`src/rtl/hhmmss_timekeeper.sv`:
```
// Synchronous BCD HH:MM:SS time-of-day counter with prescaler, up/down count, validated load,
// 12h display decode and day-wrap pulse. Optional alarm enabled by defining HHMMSS_ALARM_EN.
module hhmmss_timekeeper #(
  parameter int unsigned CLK_DIV = 1_000_000,
  parameter int unsigned DIV_W   = $clog2(CLK_DIV + 1)
) (
  input  logic       clk,
  input  logic       reset,
  input  logic       run,
  input  logic       dec,
  input  logic       mode_12h,
  input  logic       load,
  input  logic [3:0] set_h_tens,
  input  logic [3:0] set_h_ones,
  input  logic [3:0] set_m_tens,
  input  logic [3:0] set_m_ones,
  input  logic [3:0] set_s_tens,
  input  logic [3:0] set_s_ones,
  output logic [3:0] sec_ones,
  output logic [3:0] sec_tens,
  output logic [3:0] min_ones,
  output logic [3:0] min_tens,
  output logic [3:0] hour_ones,
  output logic [3:0] hour_tens,
  output logic       pm,
  output logic       tick,
  output logic       day_carry,
  output logic       load_err
`ifdef HHMMSS_ALARM_EN
  ,
  input  logic       alarm_set,
  input  logic [3:0] alarm_h_tens,
  input  logic [3:0] alarm_h_ones,
  input  logic [3:0] alarm_m_tens,
  input  logic [3:0] alarm_m_ones,
  input  logic       alarm_arm,
  input  logic       alarm_ack,
  output logic       alarm
`endif
);

  localparam logic [DIV_W-1:0] DivMax = DIV_W'(CLK_DIV - 1);

  logic [DIV_W-1:0] div_q, div_d;

  logic [3:0] s1_q, s10_q, m1_q, m10_q, h1_q, h10_q;
  logic [3:0] s1_d, s10_d, m1_d, m10_d, h1_d, h10_d;
  logic [3:0] s1_n, s10_n, m1_n, m10_n, h1_n, h10_n;

  logic load_err_q, load_err_d;
  logic tick_raw, load_ok, load_take, at_max, at_zero;

  // ---------------------------------------------------------------------------------------------
  // Prescaler and load qualification
  // ---------------------------------------------------------------------------------------------
  assign tick_raw = run && (div_q == DivMax);

  assign load_ok = (set_s_ones <= 4'd9) && (set_s_tens <= 4'd5) &&
                   (set_m_ones <= 4'd9) && (set_m_tens <= 4'd5) &&
                   (set_h_ones <= 4'd9) &&
                   ((set_h_tens <= 4'd1) || ((set_h_tens == 4'd2) && (set_h_ones <= 4'd3)));

  // A rejected load leaves counting untouched; only an accepted one swallows the tick.
  assign load_take = load && load_ok;
  assign tick      = tick_raw && !load_take;

  always_comb begin
    div_d = div_q;
    if (load_take) begin
      div_d = '0;
    end else if (run) begin
      div_d = tick_raw ? '0 : div_q + 1'b1;
    end
  end

  // ---------------------------------------------------------------------------------------------
  // One-step successor/predecessor of the current time
  // ---------------------------------------------------------------------------------------------
  always_comb begin
    s1_n  = s1_q;
    s10_n = s10_q;
    m1_n  = m1_q;
    m10_n = m10_q;
    h1_n  = h1_q;
    h10_n = h10_q;
    if (!dec) begin
      s1_n = (s1_q == 4'd9) ? 4'd0 : s1_q + 4'd1;
      if (s1_q == 4'd9) begin
        s10_n = (s10_q == 4'd5) ? 4'd0 : s10_q + 4'd1;
        if (s10_q == 4'd5) begin
          m1_n = (m1_q == 4'd9) ? 4'd0 : m1_q + 4'd1;
          if (m1_q == 4'd9) begin
            m10_n = (m10_q == 4'd5) ? 4'd0 : m10_q + 4'd1;
            if (m10_q == 4'd5) begin
              if ((h10_q == 4'd2) && (h1_q == 4'd3)) begin
                h10_n = 4'd0;
                h1_n  = 4'd0;
              end else if (h1_q == 4'd9) begin
                h10_n = h10_q + 4'd1;
                h1_n  = 4'd0;
              end else begin
                h1_n = h1_q + 4'd1;
              end
            end
          end
        end
      end
    end else begin
      s1_n = (s1_q == 4'd0) ? 4'd9 : s1_q - 4'd1;
      if (s1_q == 4'd0) begin
        s10_n = (s10_q == 4'd0) ? 4'd5 : s10_q - 4'd1;
        if (s10_q == 4'd0) begin
          m1_n = (m1_q == 4'd0) ? 4'd9 : m1_q - 4'd1;
          if (m1_q == 4'd0) begin
            m10_n = (m10_q == 4'd0) ? 4'd5 : m10_q - 4'd1;
            if (m10_q == 4'd0) begin
              if ((h10_q == 4'd0) && (h1_q == 4'd0)) begin
                h10_n = 4'd2;
                h1_n  = 4'd3;
              end else if (h1_q == 4'd0) begin
                h10_n = h10_q - 4'd1;
                h1_n  = 4'd9;
              end else begin
                h1_n = h1_q - 4'd1;
              end
            end
          end
        end
      end
    end
  end

  always_comb begin
    s1_d  = s1_q;
    s10_d = s10_q;
    m1_d  = m1_q;
    m10_d = m10_q;
    h1_d  = h1_q;
    h10_d = h10_q;
    if (load_take) begin
      s1_d  = set_s_ones;
      s10_d = set_s_tens;
      m1_d  = set_m_ones;
      m10_d = set_m_tens;
      h1_d  = set_h_ones;
      h10_d = set_h_tens;
    end else if (tick) begin
      s1_d  = s1_n;
      s10_d = s10_n;
      m1_d  = m1_n;
      m10_d = m10_n;
      h1_d  = h1_n;
      h10_d = h10_n;
    end
  end

  assign at_max  = (h10_q == 4'd2) && (h1_q == 4'd3) && (m10_q == 4'd5) && (m1_q == 4'd9) &&
                   (s10_q == 4'd5) && (s1_q == 4'd9);
  assign at_zero = (h10_q == 4'd0) && (h1_q == 4'd0) && (m10_q == 4'd0) && (m1_q == 4'd0) &&
                   (s10_q == 4'd0) && (s1_q == 4'd0);
  assign day_carry = tick && (dec ? at_zero : at_max);

  // ---------------------------------------------------------------------------------------------
  // Optional alarm
  // ---------------------------------------------------------------------------------------------
`ifdef HHMMSS_ALARM_EN
  logic [3:0] al_h10_q, al_h1_q, al_m10_q, al_m1_q;
  logic       alarm_q, alarm_d, alarm_ok, alarm_match;

  assign alarm_ok = (alarm_m_ones <= 4'd9) && (alarm_m_tens <= 4'd5) && (alarm_h_ones <= 4'd9) &&
                    ((alarm_h_tens <= 4'd1) ||
                     ((alarm_h_tens == 4'd2) && (alarm_h_ones <= 4'd3)));

  // Match on the value the counter is about to enter, so it fires on the tick that reaches it.
  assign alarm_match = tick && (s1_n == 4'd0) && (s10_n == 4'd0) &&
                       (m1_n == al_m1_q) && (m10_n == al_m10_q) &&
                       (h1_n == al_h1_q) && (h10_n == al_h10_q);

  always_comb begin
    alarm_d = alarm_q;
    if (!alarm_arm) begin
      alarm_d = 1'b0;
    end else if (alarm_match) begin
      alarm_d = 1'b1;
    end else if (alarm_ack) begin
      alarm_d = 1'b0;
    end
  end

  always_ff @(posedge clk or posedge reset) begin
    if (reset) begin
      al_h10_q <= 4'd0;
      al_h1_q  <= 4'd0;
      al_m10_q <= 4'd0;
      al_m1_q  <= 4'd0;
      alarm_q  <= 1'b0;
    end else begin
      alarm_q <= alarm_d;
      if (alarm_set && alarm_ok) begin
        al_h10_q <= alarm_h_tens;
        al_h1_q  <= alarm_h_ones;
        al_m10_q <= alarm_m_tens;
        al_m1_q  <= alarm_m_ones;
      end
    end
  end

  assign alarm      = alarm_q;
  assign load_err_d = (load && !load_ok) || (alarm_set && !alarm_ok);
`else
  assign load_err_d = load && !load_ok;
`endif

  // ---------------------------------------------------------------------------------------------
  // State registers
  // ---------------------------------------------------------------------------------------------
  always_ff @(posedge clk or posedge reset) begin
    if (reset) begin
      div_q      <= '0;
      s1_q       <= 4'd0;
      s10_q      <= 4'd0;
      m1_q       <= 4'd0;
      m10_q      <= 4'd0;
      h1_q       <= 4'd0;
      h10_q      <= 4'd0;
      load_err_q <= 1'b0;
    end else begin
      div_q      <= div_d;
      s1_q       <= s1_d;
      s10_q      <= s10_d;
      m1_q       <= m1_d;
      m10_q      <= m10_d;
      h1_q       <= h1_d;
      h10_q      <= h10_d;
      load_err_q <= load_err_d;
    end
  end

  // ---------------------------------------------------------------------------------------------
  // Display outputs
  // ---------------------------------------------------------------------------------------------
  assign sec_ones = s1_q;
  assign sec_tens = s10_q;
  assign min_ones = m1_q;
  assign min_tens = m10_q;
  assign load_err = load_err_q;
  assign pm       = (h10_q == 4'd2) || ((h10_q == 4'd1) && (h1_q >= 4'd2));

  always_comb begin
    hour_tens = h10_q;
    hour_ones = h1_q;
    if (mode_12h) begin
      if ((h10_q == 4'd0) && (h1_q == 4'd0)) begin
        hour_tens = 4'd1;
        hour_ones = 4'd2;
      end else if ((h10_q == 4'd1) && (h1_q >= 4'd3)) begin
        hour_tens = 4'd0;
        hour_ones = h1_q - 4'd2;
      end else if ((h10_q == 4'd2) && (h1_q <= 4'd1)) begin
        hour_tens = 4'd0;
        hour_ones = h1_q + 4'd8;
      end else if (h10_q == 4'd2) begin
        hour_tens = 4'd1;
        hour_ones = h1_q - 4'd2;
      end
    end
  end

endmodule

```
`config.mk`:
```
export PLATFORM = ihp-sg13g2
export DESIGN_NAME = hhmmss_timekeeper
export DESIGN_NICKNAME = d
export VERILOG_FILES = /design/src/rtl/hhmmss_timekeeper.sv
export SDC_FILE = /design/constraint.sdc
export NUM_CORES = 1
export LEC_CHECK = 0
export BUFFER_PORTS_ARGS = -buffer_cell sg13g2_buf_2
export CORE_ASPECT_RATIO = 1.1
export CORE_UTILIZATION = 45
export DETAILED_ROUTE_END_ITERATION = 7
export HOLD_SLACK_MARGIN = 0.08
export PLACE_DENSITY = 0.65
export SLEW_MARGIN = 20
export SYNTH_ARGS = -nofsm -noshare
export SYNTH_HDL_FRONTEND = slang
export SYNTH_SLANG_ARGS = --single-unit
```
`constraint.sdc`:
```
create_clock -name clk -period 2.1 [get_ports clk]
set_input_delay 0.105 -clock clk [delete_from_list [all_inputs] [get_ports clk]]
set_output_delay 0.105 -clock clk [all_outputs]
set_load 0.005 [all_outputs]
```
-- Yosys cells after proc, flatten, opt, wreduce, memory -nomap -nowiden
Index checks and enable logic that the tools add are counted.
- reductions and logical operators: 46
- add/sub/neg operators: 15
- equal/unequal tests: 15
- mux-type cells: 76
- order comparisons: 10
- operator list (operator ; count):
    two-way mux 4 bit ; 72
    two-way mux 20 bit ; 3
    adder 4 x 1 -> 4 bit (second input constant) ; 6
    logical AND 1 bit ; 24
    logical NOT 4 bit ; 6
    subtractor 4 x 1 -> 4 bit (second input constant) ; 6
    adder 20 x 1 -> 20 bit (second input constant) ; 1
    == test 20 bit (second input constant) ; 1
    == test 4 x 2 -> 1 bit (second input constant) ; 3
    == test 4 bit (second input constant) ; 3
    less-or-equal comparator 4 bit (second input constant) ; 3
    inequality test 3 x 1 -> 1 bit (second input constant) ; 4
    nonzero test 3 bit ; 4
    AND reduction 11 bit ; 1
    AND reduction 9 bit ; 1
    == test 4 x 3 -> 1 bit (second input constant) ; 2
    greater-or-equal comparator 4 x 2 -> 1 bit (second input constant) ; 2
    less-or-equal comparator 4 x 1 -> 1 bit (second input constant) ; 2
    less-or-equal comparator 4 x 3 -> 1 bit (second input constant) ; 2
    AND reduction 7 bit ; 1
    AND reduction 5 bit ; 1
    adder 4 bit (second input constant) ; 1
    == test 4 x 1 -> 1 bit (second input constant) ; 1
    less-or-equal comparator 4 x 2 -> 1 bit (second input constant) ; 1
    other kinds (8) ; 11
- register bits after elaboration: 45
- logic and storage cells: 170
- output and inout bits: 28

-- Logic depth before layout (Yosys ltp)
Gate-level depths: netlist of the first run.
- word-level depth: 11
- mapped depth: 9
- gate-level depth less buffers: 6

-- Worst setup path before layout of the first run
Ideal clock, no wire load.
- kind: reg-to-reg
- start point: register div_q[12]
- end point: register h10_q[0]
- data arrival time: 1.340 ns
- cell stages (with the launch flop): 9
- clock period less this slack: 1.461 ns
- setup slack: 0.639 ns
- library setup time: 0.122 ns
- buffers on the path: 2
- cell sequence: dfrbpq_1 > nor4_2 > and4_1 > buf_1 > nand4_1 > buf_2 > nor4_2 > mux2_1 > mux2_1
- longest elaborated chain between the ends: 5
- RTL lines (item ; RTL line ; source):
    start, declared ; 44 ; logic [DIV_W-1:0] div_q, div_d;
    start signal, assigned ; 228 ; div_q <= div_d;
    == test 20 bit ; 56 ; assign tick_raw = run && (div_q == DivMax);
    logical AND 1 bit ; 56 ;
    logical AND 1 bit ; 65 ; assign tick = tick_raw && !load_take;
    nonzero test 2 bit (no line) ; -- ;
    AND reduction 11 bit (no line) ; -- ;
    end signal, assigned ; 225 ; h10_q <= 4'd0;
    end signal, assigned ; 234 ; h10_q <= h10_d;
    end, declared ; 46 ; logic [3:0] s1_q, s10_q, m1_q, m10_q, h1_q, h10_q;
No other way between the ends.
A chain may end at the register's enable or synchronous reset.

-- Final worst setup path of the first run
- start point: register h1_q[1]
- end point: output port day_carry
- longest elaborated chain between the ends: 8
- RTL lines (item ; RTL line ; source):
    start, declared ; 46 ;
    start signal, assigned ; 224 ; h1_q <= 4'd0;
    start signal, assigned ; 233 ; h1_q <= h1_d;
    == test 4 x 2 -> 1 bit or logical NOT 4 bit (tied branches) ; 157, 159 ;
    logical AND 1 bit, on equally long branches (4 in a row) ; 157, 159 ;
    logical AND 1 bit, on equally long branches ; 158, 160 ;
    two-way mux 1 bit * ; 161 ; assign day_carry = tick && (dec ? at_zero : at_max);
    logical AND 1 bit * ; 161 ;
    end, declared ; 27 ; output logic day_carry,
Every way passes the cells marked *; elsewhere a longest branch is shown, timed or not.

==> results of run 1 <==
## routing by layer
metal / global-route usage / wire, um
Metal5: 0 / 0
Metal4: 0.000930 / 433
Metal3: 0.126 / 6080
Metal2: 0.201 / 7430
## cell type report
type	count	area (um2)
Fill cell	819	6450
Multi-Input combinational cell	369	3740
Clock buffer	9	131
Inverter	17	98.0
Sequential cell	45	2200
Timing Repair Buffer	125	1180
Clock inverter	3	16.3
## logic make-up after synthesis
family,count (synthesis),synth area share
multiplexers,17,0.0477
flip-flops,45,0.339
buffers and inverters,61,0.0862
XOR/XNOR,24,0.0535
AND/OR/NAND/NOR,222,0.313
AO/OA/AOI/OAI,106,0.161
## final timing paths
check | endpoint | cells after the start
min | div_q[18]$_DFFE_PP0P_ | 4
max | day_carry | 8
max in group asynchronous | sec_ones[2]$_DFFE_PP0P_ | 4
min reg2reg | div_q[18]$_DFFE_PP0P_ | 2
min in group asynchronous | h10_q[1]$_DFFE_PP0P_ | 2
max reg2reg | h10_q[2]$_DFFE_PP0P_ | 6
## layout by cell type (no fill, tap or decap)
cell type	count
nor4_1	6
buf_2	60
nand2_1	45
nor2_2	2
nand2b_2	1
and3_1	4
mux2_1	16
and2_2	1
a21o_1	4
dlygate4sd3_1	18
buf_1	47
and4_1	4
nand4_1	11
or4_1	3
or2_2	1
mux2_2	1
or3_1	1
nor3_1	21
nor4_2	5
xor2_1	12
dfrbpq_1	45
nor2b_1	11
nor2_1	47
and2_1	11
a221oi_1	8
and4_2	1
a22oi_1	14
xnor2_1	12
nand3b_1	6
or2_1	9
nand2b_1	16
buf_4	9
inv_1	19
nand3_1	16
inv_4	1
a21oi_1	30
o21ai_1	50
## state kept, by name (all words and copies together), names as in the netlist
| register | count |
|---|---|
| div_q | 20 |
| load_err | 1 |
| min_tens | 4 |
| h10_q | 4 |
| h1_q | 4 |
| min_ones | 4 |
| sec_ones | 4 |
| sec_tens | 4 |
## power by group
part           switching, W  internal, W
Clock              0.000195     0.000162
Sequential        0.0000679      0.00127
Combinational      0.000198     0.000183
## stage by stage
stage               hold WS [ps]  power (W)  instances
detailed placement           270    0.00171        538
CTS                         83.3    0.00209        567
floorplan                    192    0.00161        475
global placement             265    0.00170        538
global route                 144    0.00218        568
finish                       142    0.00208        568
## critical path, stage by stage, from the launching register on
cell      delay (ps)
dfrbpq_1         280
buf_2            160
nand2_1          130
nor4_1           290
nand4_1          180
o21ai_1          120
nand4_1          180
nor3_1           120
buf_2            110
==> out/results.tsv, run 1 <==
stage	metric	value	unit
min_path	hold path start	run	
cts	worst-skew pair later-pin latency	230	ps
layout	final core utilization	0.533	
timing	post-layout min period	1900	ps
layout	post-route cell area	7370	um2
timing	final setup margin	202	ps
cts	CTS clock-pin slew for the worst setup and hold paths	50	ps
worst_setup_path	reg-to-reg slack, setup	320	ps
grt	total global-route track usage	0.0804	
worst_setup_path	crit path from	h1_q[1]$_DFFE_PP0P_	
cts	CTS tree	done	
die	Top Ports	58	
timing	final setup fails	0	
timing	max-fanout violation count	0	
run_status	run status	completed	
cts	# resized after CTS	0	
timing	Post-Route Setup TNS	0	ps
timing	Pins Over Slew Limit	0	
timing	final hold vios	0	
die	Core ar.	13800	um2
yosys	Synth top area share	0.339	
timing	Slew HR	0.853	
yosys	Synth Area per Inst	13.7	um2
die	tap cells	0	
yosys	FF+latch count, synth	45	
drt	Via density	6.36	
layout	diode count	0	
placement	final RePlAce weighted congestion	0.541	
drt	drt wl/cell	24.5	um
timing	final clock skew	8.64	ps
drt	Post-DRT Antenna Nets	0	
layout	area delta synth->final	13.3	%
worst_setup_path	critical path required time	2000	ps
yosys	Post-Synthesis Cells	475	
yosys	synth unique cells	38	
cts	setup bufs post-CTS	0	
cts	CTS Root Cell	buf_4	
grt	initial antenna violation count	0	
die	Chip Height	161	um
power	leak pwr	435	nW
worst_setup_path	Worst R2R Start	div_q[3]$_DFFE_PP0P_	
drt	1st-pass router iterations	4	
cts	TritonCTS buffer count	9	
drt	total routed wirelength	13900	um
drt	Via Count	3613	
timing	Final period util	0.904	
cts	# hold bufs at CTS	17	
worst_setup_path	Setup crit end kind	primary output	
min_path	Hold Path Class	input port to flop	
placement	Area after DPL	6930	um2
placement	pre-CTS WS	312	ps
timing	FMAX	527	MHz
die	Die X	150	um
power	Cell Pwr Density	282	nW/um2
drt	residual DRC count	0	
grt	total grt overflow	0	
yosys	syn_nets	505	
yosys	commonest cells in the netlist	o21ai_1 (50), nor2_1 (47), dfrbpq_1 (45), nand2_1 (45), buf_1 (32)	
cts	clk buf depth	2	
yosys	synth warn	1	
yosys	post-synthesis sequential area ratio	0.339	
cts	H-Tree Level Count	3	
placement	IO Port Bufs	57	
drt	Initial DRC Count	257	
die	standard-cell rows	32	
layout	layout cell share with drive strength beyond 1	0.144	
grt	vias in the first global route	3610	
grt	largest net degree at the start of global routing	9	
yosys	Area contributors post-synth	dfrbpq_1 (34%), o21ai_1 (7.0%), nor2_1 (5.2%), nand2_1 (5.0%), mux2_1 (4.5%)	
power	VDD IR max	2950	uV
job	max-cap violation count	0	
placement	DP HPWL	11000	um
layout	nets	597	
timing	RSZ-0062 raised after global routing	no	
yosys	Synth Flop Type	dfrbpq_1	
grt	first-pass GRT wire length	22700	um
yosys	count leader, synth	o21ai_1	
worst_setup_path	CP max FO	8	
die	Initial Util	0.471	
die	DIE AREA	24100	um2
worst_setup_path	WP data arrival	1790	ps
yosys	Yosys top cell by area	dfrbpq_1	
worst_setup_path	CP Launch Type	flop	
timing	Worst-Margin Slew	368	ps
yosys	Mapped Area	6510	um2
cts	TritonCTS Sinks	45	
worst_setup_path	Setup CP Type	flop to primary output	
(Power assumes the default switching activity.)
==> run 2: changes to the inputs <==
--- a/config.mk
+++ b/config.mk
@@ -11,6 +11,7 @@
 export DETAILED_ROUTE_END_ITERATION = 7
 export HOLD_SLACK_MARGIN = 0.08
 export PLACE_DENSITY = 0.65
+export REMOVE_ABC_BUFFERS = 1
 export SLEW_MARGIN = 20
 export SYNTH_ARGS = -nofsm -noshare
 export SYNTH_HDL_FRONTEND = slang
==> out/results.tsv, run 2 (synthesis gave the netlist of run 1 again) <==
stage	metric	value	unit
run_status	run status	completed	
die	Die X	150	um
drt	Initial DRC Count	195	
cts	clk buf depth	2	
layout	most frequent cells in the layout	buf_2 (57), o21ai_1 (50), buf_1 (49)	
grt	largest net degree at the start of global routing	9	
layout	final core utilization	0.533	
grt	total global-route track usage	0.0774	
power	Combinational Power Share	0.182	
cts	# resized after CTS	0	
timing	Fin Hold WS	146	ps
placement	IO Port Bufs	57	
drt	WL Metal3	5890	um
timing	final setup fails	0	
power	sequential share of power	0.643	
die	standard-cell rows	32	
cts	# hold bufs at CTS	16	
die	Top Ports	58	
drt	residual DRC count	0	
layout	area occupied by multi-input gates	3740	um2
grt	first-pass GRT wire length	21800	um
die	Core ar.	13800	um2
layout	post-route insts no fill	567	
timing	FMAX	569	MHz
power	Pwr Total	0.00208	W
cts	H-Tree Level Count	3	
layout	FILL cells	814	
drt	Routed Metal2 length	7080	um
die	DIE AREA	24100	um2
drt	Via Count	3527	
power	clock share of power	0.174	
drt	Post-DRT Antenna Nets	0	
power	VDD IR max	3200	uV
worst_setup_path	critical path required time	2000	ps
timing	Slew HR	0.857	
cts	CTS tree	done	
drt	top layer in use	Metal5	
placement	final RePlAce weighted congestion	0.516	
min_path	Hold Path Class	input port to flop	
timing	Post-Route Setup TNS	0	ps
power	Switch Pwr	0.000463	W
cts	setup bufs post-CTS	0	
timing	Pins Over Slew Limit	0	
drt	Via density	6.22	
die	tap cells	0	
cts	CTS Root Cell	buf_4	
drt	Metal4 wire length	357	um
cts	TritonCTS buffer count	9	
placement	DP HPWL	10500	um
timing	max-fanout violation count	0	
layout	commonest non-fill, non-tap cell in the layout	buf_2	
timing	RSZ-0062 raised after global routing	no	
timing	final clock skew	8.67	ps
timing	Worst-Margin Slew	358	ps
layout	Seq. cell area	2200	um2
worst_setup_path	CP Launch Type	flop	
layout	Largest register FFs	20	
worst_setup_path	WP data arrival	1650	ps
layout	nets	596	
placement	placed cell count	537	
layout	layout cell share with drive strength beyond 1	0.139	
worst_setup_path	Setup CP Type	flop to primary output	
cts	worst-skew pair later-pin latency	240	ps
drt	drt wl/cell	23.6	um
power	leak pwr	437	nW
power	Cell Pwr Density	283	nW/um2
timing	Final period util	0.838	
cts	TritonCTS Sinks	45	
drt	total routed wirelength	13400	um
timing	final hold vios	0	
grt	initial antenna violation count	0	
layout	diode count	0	
worst_setup_path	CP max FO	6	
power	sw frac	0.222	
worst_setup_path	Setup crit end kind	primary output	
die	Chip Height	161	um
drt	1st-pass router iterations	4	
power	internal power	0.00162	W
cts	CTS clock-pin slew for the worst setup and hold paths	50	ps
layout	Most flops, register	div_q	
timing	post-layout min period	1760	ps
die	Initial Util	0.471	
grt	vias in the first global route	3555	
layout	area delta synth->final	13.1	%
grt	total grt overflow	0	
job	max-cap violation count	0	
## run 2: cell types whose count changed in the layout (fill, tap and decap cells not counted)
cell   delta
buf_1     +2
buf_2     -3
## run 2: worst max-delay path: stages (launching register included)
cell and delay (ps):
dfrbpq_1 250, nor4_1 360, and2_1 230, nand4_1 110
o21ai_1 70, nand4_1 130, nor3_1 150, buf_2 130
## run 2: area by class of cell
| type | count | area share |
|---|---|---|
| clock buffers | 9 | 0.0178 |
| clock inverters | 3 | 0.00222 |
| inverters | 17 | 0.0133 |
| multi-input cells | 369 | 0.509 |
| flip-flops and latches | 45 | 0.300 |
| repair buffers | 124 | 0.159 |
## run 2: routing by layer
| metal | up-vias | GRT usage |
|---|---|---|
| Metal5 | - | 0 |
| Metal4 | 5 | 0.00205 |
| Metal3 | 81 | 0.123 |
| Metal2 | 1582 | 0.191 |
| Metal1 | 1859 | - |
## run 2: final timing paths
kind	from	to	slack [ps]	cells past startpoint
setup / recovery	h1_q[0]$_DFFE_PP0P_	day_carry	340	7
hold / removal	set_m_ones[2]	min_ones[2]$_DFFE_PP0P_	150	4
setup reg to reg	div_q[3]$_DFFE_PP0P_	h10_q[0]$_DFFE_PP0P_	350	6
hold reg to reg	div_q[19]$_DFFE_PP0P_	div_q[19]$_DFFE_PP0P_	320	2
max in group asynchronous	reset	div_q[12]$_DFFE_PP0P_	1390	4
min in group asynchronous	reset	sec_ones[0]$_DFFE_PP0P_	210	2
## run 2: power groups by stage
| stage | logic, W | registers (W) | clock network, W |
|---|---|---|---|
| 3_3_place_gp | 0.000351 | 0.00135 | 0 |
| 4_1_cts | 0.000377 | 0.00134 | 0.000372 |
| 3_5_place_dp | 0.000357 | 0.00135 | 0 |
| 6_report | 0.000380 | 0.00134 | 0.000363 |
| 5_1_grt | 0.000428 | 0.00135 | 0.000405 |
| 2_1_floorplan | 0.000214 | 0.00136 | 0 |
## run 2: per-stage QoR
step,setup WS [ps],cell area [um2]
after floorplan,238,6050
after global placement,420,6920
after detailed placement,363,6920
after CTS,278,7330
after global routing,105,7360
final,341,7360
